## src/rtl/hs4_pkg.sv

```systemverilog
// rtl/hs4_pkg.sv - shared types and reset constants for the four-phase bundled-data receiver
// Purpose : handshake FSM state type and the reset values used by the receiver.
// Contents: hs4_state_t {IDLE, ACK_HI}, STATE_RST, ACK_RST.
package hs4_pkg;

    typedef enum logic {
        IDLE   = 1'b0,
        ACK_HI = 1'b1
    } hs4_state_t;

    localparam hs4_state_t STATE_RST = IDLE;
    localparam logic       ACK_RST   = 1'b0;

endpackage

```

## src/rtl/hs4_bd_receiver_if.sv

```systemverilog
// rtl/hs4_bd_receiver_if.sv - channel and stream bundle for the bundled-data receiver
// Purpose : groups the four-phase channel (req/data/ack), the output stream
//           (valid/data/ready) and the occupancy report.
// Modports: slave  - the receiver (drives ack_o, out_valid, out_data, level_o)
//           master - sender/consumer side (drives req_i, data_i, out_ready)
interface hs4_bd_receiver_if #(
    parameter int WD    = 8,
    parameter int DEPTH = 4
);
    localparam int LW = $clog2(DEPTH + 1);

    logic          req_i;
    logic [WD-1:0] data_i;
    logic          ack_o;
    logic          out_valid;
    logic [WD-1:0] out_data;
    logic          out_ready;
    logic [LW-1:0] level_o;

    modport slave (
        input  req_i,
        input  data_i,
        input  out_ready,
        output ack_o,
        output out_valid,
        output out_data,
        output level_o
    );

    modport master (
        output req_i,
        output data_i,
        output out_ready,
        input  ack_o,
        input  out_valid,
        input  out_data,
        input  level_o
    );

endinterface

```

## src/rtl/hs4_sync.sv

```systemverilog
// rtl/hs4_sync.sv - N-flop synchroniser with asynchronous active-low reset to 0
// Purpose : brings an asynchronous level into the clk domain.
// Ports   : clk, rst_n, d (async input), q (synchronised output, last flop)
module hs4_sync #(
    parameter int N = 2
) (
    input  logic clk,
    input  logic rst_n,
    input  logic d,
    output logic q
);

    logic [N-1:0] ff;

    always_ff @(posedge clk or negedge rst_n) begin
        if (!rst_n) begin
            ff <= '0;
        end else begin
            ff <= {ff[N-2:0], d};
        end
    end

    assign q = ff[N-1];

endmodule

```

## src/rtl/hs4_bd_receiver.sv

```systemverilog
// rtl/hs4_bd_receiver.sv - four-phase bundled-data receiver with output FIFO
// Purpose : synchronises req_i, captures data_i once per four-phase cycle,
//           returns ack_o and buffers words in a DEPTH-entry circular FIFO
//           drained through a valid/ready stream.
// Ports   : clk, rst_n (async, active low)
//           bus.req_i/data_i/ack_o       - four-phase bundled-data channel
//           bus.out_valid/out_data/out_ready - output stream (FIFO head)
//           bus.level_o                  - FIFO occupancy
module hs4_bd_receiver
    import hs4_pkg::*;
#(
    parameter int WD          = 8,
    parameter int DEPTH       = 4,
    parameter int SYNC_STAGES = 2
) (
    input  logic                clk,
    input  logic                rst_n,
    hs4_bd_receiver_if.slave    bus
);

    localparam int PW = $clog2(DEPTH);
    localparam int LW = $clog2(DEPTH + 1);

    logic          req_s;
    hs4_state_t    state_q, state_d;
    logic          ack_q, ack_d;
    logic          push, pop, full;

    logic [WD-1:0] mem [DEPTH];
    logic [PW-1:0] wr_ptr, rd_ptr;
    logic [LW-1:0] level;

    hs4_sync #(.N(SYNC_STAGES)) u_req_sync (
        .clk   (clk),
        .rst_n (rst_n),
        .d     (bus.req_i),
        .q     (req_s)
    );

    // Full is taken from the registered level, so a pop on the same edge
    // cannot unblock a push until the following edge.
    assign full = (level == LW'(DEPTH));
    assign pop  = (level != '0) && bus.out_ready;

    always_comb begin
        state_d = state_q;
        push    = 1'b0;
        case (state_q)
            IDLE: begin
                if (req_s && !full) begin
                    state_d = ACK_HI;
                    push    = 1'b1;
                end
            end
            ACK_HI: begin
                if (!req_s) begin
                    state_d = IDLE;
                end
            end
            default: state_d = STATE_RST;
        endcase
        ack_d = (state_d == ACK_HI);
    end

    always_ff @(posedge clk or negedge rst_n) begin
        if (!rst_n) begin
            state_q <= STATE_RST;
            ack_q   <= ACK_RST;
        end else begin
            state_q <= state_d;
            ack_q   <= ack_d;
        end
    end

    // Storage carries no reset; contents are only visible when level is non-zero.
    always_ff @(posedge clk) begin
        if (push) begin
            mem[wr_ptr] <= bus.data_i;
        end
    end

    always_ff @(posedge clk or negedge rst_n) begin
        if (!rst_n) begin
            wr_ptr <= '0;
            rd_ptr <= '0;
            level  <= '0;
        end else begin
            if (push) begin
                wr_ptr <= wr_ptr + PW'(1);
            end
            if (pop) begin
                rd_ptr <= rd_ptr + PW'(1);
            end
            case ({push, pop})
                2'b10:   level <= level + LW'(1);
                2'b01:   level <= level - LW'(1);
                default: level <= level;
            endcase
        end
    end

    assign bus.ack_o     = ack_q;
    assign bus.out_valid = (level != '0);
    assign bus.out_data  = mem[rd_ptr];
    assign bus.level_o   = level;

endmodule

```

## src/flat_wrapper.sv

```systemverilog
// flat-port wrapper written by rule: the top's interface ports become plain ports
module hs4_bd_receiver_flat import hs4_pkg::*;
#(
    parameter int WD          = 8,
    parameter int DEPTH       = 4,
    parameter int SYNC_STAGES = 2
)
  (clk, rst_n, bus_req_i, bus_data_i, bus_out_ready, bus_ack_o, bus_out_valid, bus_out_data, bus_level_o);
  hs4_bd_receiver_if #(.WD(WD), .DEPTH(DEPTH)) bus_i ();
  input  logic clk;
  input  logic rst_n;
  input wire logic [$bits(bus_i.req_i)-1:0] bus_req_i;
  input wire logic [$bits(bus_i.data_i)-1:0] bus_data_i;
  input wire logic [$bits(bus_i.out_ready)-1:0] bus_out_ready;
  output wire logic [$bits(bus_i.ack_o)-1:0] bus_ack_o;
  output wire logic [$bits(bus_i.out_valid)-1:0] bus_out_valid;
  output wire logic [$bits(bus_i.out_data)-1:0] bus_out_data;
  output wire logic [$bits(bus_i.level_o)-1:0] bus_level_o;
  assign bus_i.req_i = bus_req_i;
  assign bus_i.data_i = bus_data_i;
  assign bus_i.out_ready = bus_out_ready;
  assign bus_ack_o = bus_i.ack_o;
  assign bus_out_valid = bus_i.out_valid;
  assign bus_out_data = bus_i.out_data;
  assign bus_level_o = bus_i.level_o;
  hs4_bd_receiver #(.WD(WD), .DEPTH(DEPTH), .SYNC_STAGES(SYNC_STAGES)) u_core (.clk(clk), .rst_n(rst_n), .bus(bus_i));
endmodule
```

## config.mk

```make
export PLATFORM = asap7
export DESIGN_NAME = hs4_bd_receiver_flat
export DESIGN_NICKNAME = d
export VERILOG_FILES = /design/src/rtl/hs4_pkg.sv /design/src/rtl/hs4_bd_receiver_if.sv /design/src/rtl/hs4_sync.sv /design/src/rtl/hs4_bd_receiver.sv /design/src/flat_wrapper.sv
export SDC_FILE = /design/constraint.sdc
export NUM_CORES = 1
export LEC_CHECK = 0
export BUFFER_PORTS_ARGS = -buffer_cell BUFx4_ASAP7_75t_R
export CAP_MARGIN = 10
export CELL_PAD_IN_SITES_DETAIL_PLACEMENT = 0
export CELL_PAD_IN_SITES_GLOBAL_PLACEMENT = 1
export CORE_UTILIZATION = 38
export CORNER = TC
export DETAILED_ROUTE_END_ITERATION = 8
export PLACE_DENSITY = 0.72
export SLEW_MARGIN = 20
export SYNTH_ARGS = -nofsm -noshare
export SYNTH_HDL_FRONTEND = slang
export SYNTH_SLANG_ARGS = --single-unit
```

## constraint.sdc

```tcl
# times in ps, capacitances in fF
create_clock -name clk -period 485 [get_ports clk]
set_clock_uncertainty 20 [all_clocks]
set_input_delay 48.5 -clock clk [delete_from_list [all_inputs] [get_ports clk]]
set_output_delay 48.5 -clock clk [all_outputs]
set_load 2 [all_outputs]
```

Yosys cells after proc, flatten, opt, wreduce, memory -nomap -nowiden --
Memory sizes are Yosys's and may differ from the RTL's. Index checks and enable logic that the tools add are counted.
Operators by class: mux-type cells 7, equality and inequality tests 3, add/subtract/negate cells 4, reduce and logical (&&, ||, !) cells 5, bitwise gates (word level) 1
Operator list (count):
- $pmux 3 s2 | 1
- $mux 1 | 5
- $add 2x1->2 const B | 2
- $add 3x1->3 const B | 1
- $eq 3x3->1 const B | 1
- $reduce_bool 3->1 | 1
- $sub 3x1->3 const B | 1
- $eq 2x1->1 const B | 1
- $eq 2x2->1 const B | 1
- $logic_and 1x1->1 | 2
- $pmux 1 s2 | 1
- $reduce_bool 2->1 | 1
- $logic_not 1->1 | 1
- $not 1->1 | 1
Word-level totals: RAM bits 32, word-level logic and storage cells 26, output and inout port bits 13, memories kept 1, bits of input ports 12, bits in registers 10
Memories:
- u_core.mem | depth 4, bits a word 8, rd ports 1, clocked after Yosys merged registers in 0, wr ports 1, line hs4_bd_receiver.sv:29 | logic [WD-1:0] mem [DEPTH];

Longest topological paths before layout --
Gate-level depths: netlist of run 1.
word-level depth 7, mapped depth 6, mapped depth without buffers 4

Modules after synthesis --
From an unflattened synthesis of run 1, not the netlist that was laid out.
Second synthesis, totals: cell total of the unflattened synthesis 225, area total of the unflattened synthesis 29.743 um2
By module, submodules not included:
- hs4_bd_receiver | area an instance 28.796 um2, cells an instance 220, sequential area each 12.364 um2, times used 1
- hs4_sync | area an instance 0.948 um2, cells an instance 5, sequential area each 0.758 um2, times used 1

Worst setup path after synthesis of run 1 --
No wires, ideal clock.
path kind flip-flop to flip-flop, from register u_core.level[0], in the netlist u_core.bus.level_o[0], to memory u_core.mem[0][1], buffers on the path 2, required time 446.4 ps, cell stages (with the launch flop) 7, setup slack 224.0 ps, clock period less this slack 261.0 ps, library setup time 18.6 ps, data arrival time 222.3 ps, path through DFFASRHQNx1 -> NAND2x2 -> OA211x2 -> BUFx6f -> BUFx12f -> AND4x1 -> AO21x2
Between the ends: cells in the longest elaborated chain, start to end 7
Ends and longest elaborated chain:
- start, declared | line hs4_bd_receiver.sv:31 | logic [LW-1:0] level;
- start signal, assigned | line hs4_bd_receiver.sv:95 | 2'b10: level <= level + LW'(1);
- start signal, assigned | line hs4_bd_receiver.sv:96 | 2'b01: level <= level - LW'(1);
- start signal, assigned | line hs4_bd_receiver.sv:97 | default: level <= level;
- $eq 3x3->1 | line hs4_bd_receiver.sv:42 | assign full = (level == LW'(DEPTH));
- $logic_not 1->1 | line hs4_bd_receiver.sv:50 | if (req_s && !full) begin
- $logic_and 1x1->1 | line hs4_bd_receiver.sv:50
- $mux 1 | line hs4_bd_receiver.sv:50
- $mux 1 | line hs4_bd_receiver.sv:48 | case (state_q)
- $mux 1 | line hs4_bd_receiver.sv:77 | if (push) begin
- $mux 1 (not written as such) | line hs4_bd_receiver.sv:78 | mem[wr_ptr] <= bus.data_i;
- end, declared | line hs4_bd_receiver.sv:29
Every way passes these cells.

Final worst setup path of run 1 --
from register u_core.rd_ptr[0], to output port bus_out_data[1]
Between the ends: cells in the longest elaborated chain, start to end 1
Ends and longest elaborated chain:
- start, declared | line hs4_bd_receiver.sv:30 | logic [PW-1:0] wr_ptr, rd_ptr;
- start signal, assigned | line hs4_bd_receiver.sv:92 | rd_ptr <= rd_ptr + PW'(1);
- $mem_v2 4x8
- end, declared | line flat_wrapper.sv:17 | output wire logic [$bits(bus_i.out_data)-1:0] bus_out_data;
Every way passes these cells.

==> results of run 1 <==
-- power groups by stage --
| stage | clock, mW | combinational [mW] | sequential (mW) |
|---|---|---|---|
| after detailed placement | 0 | 0.252 | 0.222 |
| after CTS | 0.0513 | 0.253 | 0.216 |
| final | 0.0506 | 0.251 | 0.216 |
| after global routing | 0.0538 | 0.264 | 0.219 |
| after floorplan | 0 | 0.216 | 0.208 |
| after global placement | 0 | 0.251 | 0.222 |
-- per-layer routing --
| layer | global-route usage (%) | wire length, um |
|---|---|---|
| M7 | 0 | 0 |
| M6 | 0 | 0 |
| M5 | 2.07 | 17 |
| M4 | 1.89 | 40 |
| M3 | 11.9 | 280 |
| M2 | 13.2 | 245 |
-- critical path: stages (launching register included) --
cell	delay, ps
DFFASRHQNx1	115
BUFx6f	45
NAND2x1	11
OA211x2	35
AO21x1	22
BUFx4	27
-- sequential cells by signal, indices dropped and copies added, names as in the netlist --
name	count
u_core.mem	32
u_core.bus.level_o	3
u_core.rd_ptr	2
u_core.u_req_sync.ff	2
u_core.wr_ptr	2
u_core.state_q	1
-- cells by family after synthesis --
| logic type | count (synthesis) | share of synthesized area, % |
|---|---|---|
| DFF | 42 | 41.5 |
| other | 1 | 0.138 |
| and+or+nand+nor | 68 | 21.1 |
| xor gates and xnor gates | 2 | 1.06 |
| AOI/OAI and AO/OA | 69 | 22.4 |
| buffers and inverters | 60 | 13.8 |
-- cell type report --
type | count | area (um2)
clock buffers | 7 | 0.554
clock inverters | 1 | 0.0729
fillers | 426 | 45.6
inverters | 40 | 1.84
multi-input cells | 139 | 14.1
flip-flops and latches | 42 | 13.1
well taps | 66 | 1.92
tie cells | 10 | 0.437
repair buffers | 32 | 3.15
-- synth_stat cells (2+ instances only) --
master	n
OR4x1	6
BUFx3	2
AND3x1	2
INVx2	3
NOR2x1	9
BUFx6f	6
AOI21x1	9
AO21x1	19
NAND2x1	11
AND2x4	2
OR3x1	3
OA21x2	3
BUFx2	8
INVx1	36
DFFASRHQNx1	10
DFFHQNx1	32
AND2x2	2
OA211x2	12
AO21x2	25
BUFx12f	3
AND4x1	32
-- timing repair --
action | in CTS | in global routing
hold endpoints to repair | 11 | 0
resized for setup | 0 | 0
setup buffers | 0 | 0
hold buffers | 4 | 0
-- worst paths after layout --
kind | startpoint | endpoint | slack (ps) | depth (start not counted)
min | rst_n | u_core.bus.level_o[1] | 4 | 3
max reg2reg | u_core.bus.level_o[0] | u_core.mem[2][4] | 188 | 4
max | u_core.rd_ptr[0] | bus_out_data[1] | 100 | 5
min in group clk | bus_out_ready | u_core.rd_ptr[0] | 4 | 3
max in group asynchronous | rst_n | u_core.rd_ptr[1] | 421 | 3
min reg2reg | u_core.u_req_sync.ff[0] | u_core.u_req_sync.ff[1] | 23 | 1
-- through the flow --
stage          power (mW)  std cells  instance area, um2
2_1_floorplan       0.424        251                32.0
3_3_place_gp        0.472        325                34.3
3_5_place_dp        0.473        325                34.3
4_1_cts             0.521        337                35.2
5_1_grt             0.537        337                35.2
6_report            0.517        337                35.2
==> flow_summary_export.csv, run 1 <==
group,metric,value,unit
status,status,"finished, final reports clean",
synth,syn_inst,242,
detailed_routing,dr_total_vias,2153,
setup_path,start_kind,"register",
global_routing,grt_max_degree,35,
sta,relSlewSlack,56.7,%
detailed_routing,first_iter_violations,57,
detailed_routing,wl,583,um
pwr,combPwrFrac,48.5,%
setup_path,setup.worst_path.end_class,"primary output",
synth,yosysTopAreaCellShare,29.5,%
sta,min_period,385,ps
placed_design,dp_slack,166,ps
clock_tree,clk_pin_slew_worst_paths,38,ps
detailed_routing,drc_errors,0,
sta,maxSlewViolCount,0,
clock_tree,cts_htree_levels,2,
clock_tree,ctsRootBufferMaster,"BUFx2",
detailed_routing,first_pass_iters,3,
sta,setup_slack,100,ps
sta,hold_slack,4.02,ps
sta,rsz0062_at_grt,"false",
sta,tns,0,ps
clock_tree,cts_buffer_depth,2,
floorplan,fp.coreArea,80.8,um2
synth,synth-main-ff-cell,"DFFHQNx1",
synth,syn_area,31.6,um2
placed_design,dp_hpwl,386,um
final_layout,diodes,0,
final_layout,fin_util,43.5,%
floorplan,floorplan.initialDensity,39.1,%
synth,ys_top_cells_by_area,"DFFHQNx1 (30%), DFFASRHQNx1 (12%), AND4x1 (10%)",
placed_design,gp_congestion,0.523,
detailed_routing,wire_per_inst,1.73,um
pwr,intPower,330,uW
pwr,clock_power_share,9.8,%
final_layout,nets,282,
floorplan,die_area,124,um2
synth,synth_warnings,1,
detailed_routing,ant_nets,0,
floorplan,die_w,11.1,um
pwr,p_leak,26.8,nW
global_routing,grt_pass1_vias,2004,
clock_tree,clk_latency,54,ps
global_routing,grt_pass1_wl,930,um
setup_path,crit_type,"reg -> out",
pwr,seqPwrFrac,41.7,%
global_routing,grt_usage,5.97,%
setup_path,cp.arrival,316,ps
floorplan,row_count,33,
final_layout,area_growth,11.3,%
pwr,power_switching,187,uW
run,cap_violations,0,
floorplan,boundaryPins,25,
sta,max_freq,2.60,GHz
final_layout,drive_gt1_share,33.2,%
synth,synth-seq-cells,42,
detailed_routing,viasPerCell,6.39,
clock_tree,numCtsBuffers,5,
pwr,swShare,36.2,%
min_path,holdCritPathClass,"in -> async",
pwr,vdd_drop_max,3.56,mV
floorplan,die_h,11.1,um
sta,finalSetupViolCount,0,
synth,yosysSeqAreaShare,41.5,%
global_routing,overflow,0,
pwr,power.density,14700,nW/um2
synth,synth_top_area_cell,"DFFHQNx1",
sta,fin_crit_sh,79.4,%
setup_path,critPathRequiredTime,417,ps
placed_design,port_buffers,24,
synth,synth.distinct_cells,28,
sta,report.final.hold_viol_count,0,
final_layout,final_cell_mix,"INVx1 (36), AND4x1 (32), DFFHQNx1 (32)",
synth,syn_avg_cell_area,0.131,um2
clock_tree,cts_tree,"built",
sta,tightest_slew,139,ps
synth,synthArstFlopShare,23.8,%
clock_tree,cts_sinks,42,
final_layout,mostFrequentLayoutCell,"INVx1",
setup_path,path_max_fanout,20,
No activity file was read; power rests on OpenSTA's default activity.
==> run 2, diff against run 1 <==
Clock period 485 ps to 357 ps, I/O delays scaled along.
==> run 2 against run 1 <==
Core utilization increased by 1.2 points; first-iteration DRC count is 21% lower; global-route usage about the same; highest routed layer unchanged; register-to-register slack got worse by 120 ps; setup slack got worse by 73 ps; sequential cell count is the same; cell count is 3.9% higher.
==> flow_summary_export.csv, run 2 (synthesis gave the netlist of run 1 again) <==
group,metric,value,unit
status,status,"finished, final reports clean",
clock_tree,cts_tree,"built",
sta,rsz0062_at_grt,"false",
floorplan,fp.coreArea,80.8,um2
floorplan,die_area,124,um2
sta,report.final.hold_viol_count,0,
global_routing,grt_usage,6.02,%
setup_path,cp.arrival,274,ps
pwr,vdd_drop_max,3.99,mV
floorplan,die_w,11.1,um
final_layout,final_cell_mix,"INVx1 (36), AND4x1 (32), DFFHQNx1 (32)",
detailed_routing,dr_total_vias,2213,
detailed_routing,viasPerCell,6.32,
final_layout,fin_util,44.7,%
detailed_routing,drc_errors,0,
sta,fin_crit_sh,92.3,%
setup_path,start_kind,"register",
clock_tree,cts_sinks,42,
final_layout,drive_gt1_share,36.3,%
detailed_routing,first_pass_iters,2,
min_path,holdCritPathClass,"in -> async",
sta,tns,0,ps
final_layout,nets,296,
run,cap_violations,0,
floorplan,die_h,11.1,um
sta,setup_slack,27.4,ps
global_routing,grt_max_degree,35,
placed_design,dp_slack,69.0,ps
clock_tree,ctsRootBufferMaster,"BUFx2",
sta,hold_slack,6.41,ps
setup_path,slowest_delay,66,ps
final_layout,diodes,0,
detailed_routing,wire_per_inst,1.66,um
clock_tree,clk_latency,54,ps
sta,maxSlewViolCount,0,
global_routing,grt_pass1_vias,2018,
floorplan,row_count,33,
clock_tree,cts_setup_buffers,0,
placed_design,dp_hpwl,389,um
clock_tree,cts_buffer_depth,2,
clock_tree,numCtsBuffers,5,
sta,tightest_slew,124,ps
placed_design,gp_congestion,0.536,
sta,max_freq,3.03,GHz
final_layout,mostFrequentLayoutCell,"INVx1",
placed_design,placed_cell_area,34.5,um2
clock_tree,clk_pin_slew_worst_paths,37,ps
sta,min_period,330,ps
setup_path,critPathSlowestCell,"DFFASRHQNx1",
sta,relSlewSlack,61.3,%
pwr,p_leak,27.7,nW
final_layout,largest_register_ffs,32,
global_routing,grt_pass1_wl,938,um
final_layout,regMostFlops,"u_core.mem",
floorplan,floorplan.initialDensity,39.1,%
setup_path,critPathRequiredTime,301,ps
final_layout,fin_area,36.1,um2
setup_path,path_max_fanout,24,
placed_design,port_buffers,24,
setup_path,crit_chain,"BUFx3 > NAND2x1 > OA211x2 > AO21x1 > BUFx4",
setup_path,crit_type,"reg -> out",
floorplan,boundaryPins,25,
global_routing,overflow,0,
setup_path,setup.worst_path.end_class,"primary output",
detailed_routing,wl,582,um
sta,finalSetupViolCount,0,
clock_tree,cts_htree_levels,2,
pwr,power.density,19600,nW/um2
detailed_routing,ant_nets,0,
final_layout,area_growth,14.2,%
detailed_routing,first_iter_violations,45,
## run 2: cell count changes in the layout (fill, tap and decap cells not counted), sizes merged
cell  before  now
BUF       39   52
## run 2: final timing paths
kind / start / endpoint / slack (ps) / cells past startpoint
setup / recovery: u_core.rd_ptr[0] / bus_out_data[2] / 27 / 5
hold / removal: rst_n / u_core.bus.level_o[1] / 6 / 4
setup reg to reg: u_core.bus.level_o[0] / u_core.mem[2][4] / 63 / 4
hold reg to reg: u_core.u_req_sync.ff[0] / u_core.u_req_sync.ff[1] / 25 / 1
max in group asynchronous: rst_n / u_core.wr_ptr[0] / 290 / 4
min in group clk: bus_out_ready / u_core.rd_ptr[0] / 8 / 4
## run 2: metal layers
metal  routed length [um]  vias up  GRT usage (%)  part of all wire [%]
M2                    241     1185           13.4                    41
M6                      0        0              0                     0
M4                     48       19           1.96                   8.2
M3                    276      112           11.9                    47
M1                      -      897              -                     -
M5                     15        0           2.07                   2.6
M7                      0        -              0                     0
## run 2: repair_timing
item                      CTS  global route
hold endpoints to repair   30             0
hold buffers               15             0
resized for setup           0             0
## run 2: per-stage QoR
step | total power, mW | std cells
floorplan | 0.576 | 251
global placement | 0.647 | 328
detailed placement | 0.648 | 328
CTS | 0.712 | 350
global route | 0.736 | 350
finish | 0.707 | 350
## run 2: power breakdown
part	switching (mW)	internal (mW)
clock	0.0451	0.0206
sequential	0.0401	0.244
combinational	0.170	0.187
total	0.255	0.452
## run 2: layout make-up
| type | instances | area [um2] |
|---|---|---|
| clock inverter | 1 | 0.0729 |
| fill | 440 | 44.7 |
| multi-input combinational | 139 | 14.1 |
| inverter | 40 | 1.84 |
| sequential | 42 | 13.1 |
| tie | 10 | 0.437 |
| timing repair buffer | 46 | 4.16 |
| clock buffer | 6 | 0.481 |
| tap | 66 | 1.92 |
## run 2: worst max-delay path, delay by kind of cell (launching register included)
family / cells / cell delay, ps
and+or+nand+nor: 1 / 14
AOI/OAI and AO/OA: 2 / 60
buffers and inverters: 2 / 72
DFF: 1 / 66
==> run 3, diff against run 2 <==
Settings changed: RECOVER_POWER set to 100.
==> run 3 against run 2 <==
Count of clock-buffer cells in the layout unchanged; setup slack got worse by 0.61 ps; largest cell class unchanged; sequential share of layout area increased by 0.088 points; largest power group unchanged; maximum frequency decreased by 0.18%.
==> flow_summary_export.csv, run 3 (synthesis gave the netlist of run 1 again) <==
group,metric,value,unit
final_layout,regMostFlops,"u_core.mem",
pwr,seqPwrFrac,40.2,%
sta,setup_slack,26.8,ps
floorplan,die_w,11.1,um
floorplan,floorplan.initialDensity,39.1,%
clock_tree,clk_pin_slew_worst_paths,36,ps
sta,tightest_slew,122,ps
detailed_routing,wire_per_inst,1.65,um
final_layout,nets,296,
global_routing,grt_max_degree,35,
pwr,vdd_drop_max,4.00,mV
final_layout,final_cell_mix,"INVx1 (38), AND4x1 (32), DFFHQNx1 (32)",
pwr,intPower,452,uW
clock_tree,numCtsBuffers,5,
final_layout,largest_register_ffs,32,
clock_tree,cts_htree_levels,2,
pwr,clock_power_share,9.3,%
setup_path,reg2reg_slack,64,ps
final_layout,diodes,0,
clock_tree,cts_sinks,42,
final_layout,drive_gt1_share,35.6,%
setup_path,crit_start,"u_core.rd_ptr[0]",
global_routing,grt_pass1_wl,938,um
global_routing,overflow,0,
setup_path,cp.arrival,275,ps
pwr,p_leak,27.5,nW
sta,finalSetupViolCount,0,
setup_path,crit_type,"reg -> out",
final_layout,mostFrequentLayoutCell,"INVx1",
sta,rsz0062_at_grt,"false",
global_routing,grt_usage,6.02,%
setup_path,start_kind,"register",
detailed_routing,first_iter_violations,45,
sta,report.final.hold_viol_count,0,
placed_design,gp_congestion,0.536,
pwr,combPwrFrac,50.5,%
detailed_routing,route.m4.wl,37,um
sta,relSlewSlack,61.8,%
setup_path,reg2reg_to,"u_core.mem[2][4]",
sta,max_freq,3.03,GHz
detailed_routing,viasPerCell,6.20,
clock_tree,cts_buffer_depth,2,
pwr,power_switching,254,uW
setup_path,critPathRequiredTime,301,ps
setup_path,setup.worst_path.end_class,"primary output",
detailed_routing,first_pass_iters,4,
placed_design,dp_slack,69.0,ps
status,status,"finished, final reports clean",
detailed_routing,drc_errors,0,
sta,min_period,330,ps
min_path,holdCritPathClass,"in -> async",
setup_path,r2r-start,"u_core.bus.level_o[0]",
placed_design,dp_hpwl,389,um
final_layout,area_growth,14.0,%
floorplan,boundaryPins,25,
floorplan,die_area,124,um2
detailed_routing,wl,579,um
floorplan,fp.coreArea,80.8,um2
pwr,power.density,19600,nW/um2
setup_path,path_max_fanout,24,
clock_tree,clk_latency,54,ps
sta,maxSlewViolCount,0,
detailed_routing,wl_m3,280,um
global_routing,grt_pass1_vias,2018,
sta,tns,0,ps
detailed_routing,dr_total_vias,2171,
clock_tree,cts_tree,"built",
floorplan,row_count,33,
clock_tree,cts_setup_buffers,0,
pwr,swShare,36.0,%
run,cap_violations,0,
sta,fin_crit_sh,92.5,%
floorplan,die_h,11.1,um
placed_design,port_buffers,24,
detailed_routing,wirelength_m2,246,um
detailed_routing,ant_nets,0,
setup_path,worstSetupEndpoint,"bus_out_data[4]",
clock_tree,ctsRootBufferMaster,"BUFx2",
setup_path,ff2ff_path_depth,4,
-- run 3: changes by cell type in the layout (fill, tap and decap cells not counted) --
cell | previous run | this run
AND2x4 | 2 | 1
INVx2 | 3 | 1
AND2x2 | 2 | 3
INVx1 | 36 | 38
-- run 3: layout make-up --
cell class	instances	area [um2]
fill	442	44.8
tap	66	1.92
sequential	42	13.1
clock buffer	6	0.481
multi-input combinational	139	14.0
clock inverter	1	0.0729
timing repair buffer	46	4.16
tie	10	0.437
inverter	40	1.81
-- run 3: what timing repair did --
item,4_1_cts,5_1_grt
hold buffers,15,0
gates resized for setup,0,0
endpoints found under the hold margin,30,0
-- run 3: worst min-delay path by stage --
stage | from | end | slack (ps) | cells after the start
floorplan | rst_n | u_core.bus.level_o[0] | -5 | 0
global placement | rst_n | u_core.bus.level_o[1] | 19 | 1
detailed placement | rst_n | u_core.bus.level_o[1] | 19 | 1
CTS | bus_out_ready | u_core.rd_ptr[0] | 5 | 4
global route | rst_n | u_core.rd_ptr[1] | 5 | 4
finish | rst_n | u_core.bus.level_o[1] | 7 | 4
-- run 3: worst max-delay path: stages (launching register included) --
cell,delay [ps]
DFFASRHQNx1,65
BUFx3,45
NAND2x1,14
OA211x2,38
AO21x1,22
BUFx4,27
-- run 3: metrics by stage --
| stage | power, mW | hold WS [ps] | util [%] | area (um2) | std cells |
|---|---|---|---|---|---|
| floorplan | 0.576 | -5.46 | - | 32.0 | 251 |
| global placement | 0.647 | 19.5 | 42.7 | 34.5 | 328 |
| detailed placement | 0.648 | 19.3 | 42.7 | 34.5 | 328 |
| CTS | 0.712 | 5.43 | 44.7 | 36.1 | 350 |
| global route | 0.735 | 5.03 | 44.6 | 36.0 | 350 |
| finish | 0.706 | 7.06 | 44.6 | 36.0 | 350 |
-- run 3: routing by layer --
layer / global-route usage [%] / part of all wire (%)
M2: 13.4 / 42
M3: 11.9 / 48
M4: 1.96 / 6.4
M5: 2.07 / 2.6
M6: 0 / 0
M7: 0 / 0
-- run 3: power groups by stage --
stage          Combinational [mW]  Sequential [mW]  Clock [mW]
6_report                    0.356            0.284      0.0657
3_3_place_gp                0.356            0.291           0
5_1_grt                     0.376            0.288      0.0715
3_5_place_dp                0.356            0.292           0
2_1_floorplan               0.293            0.283           0
4_1_cts                     0.360            0.285      0.0673
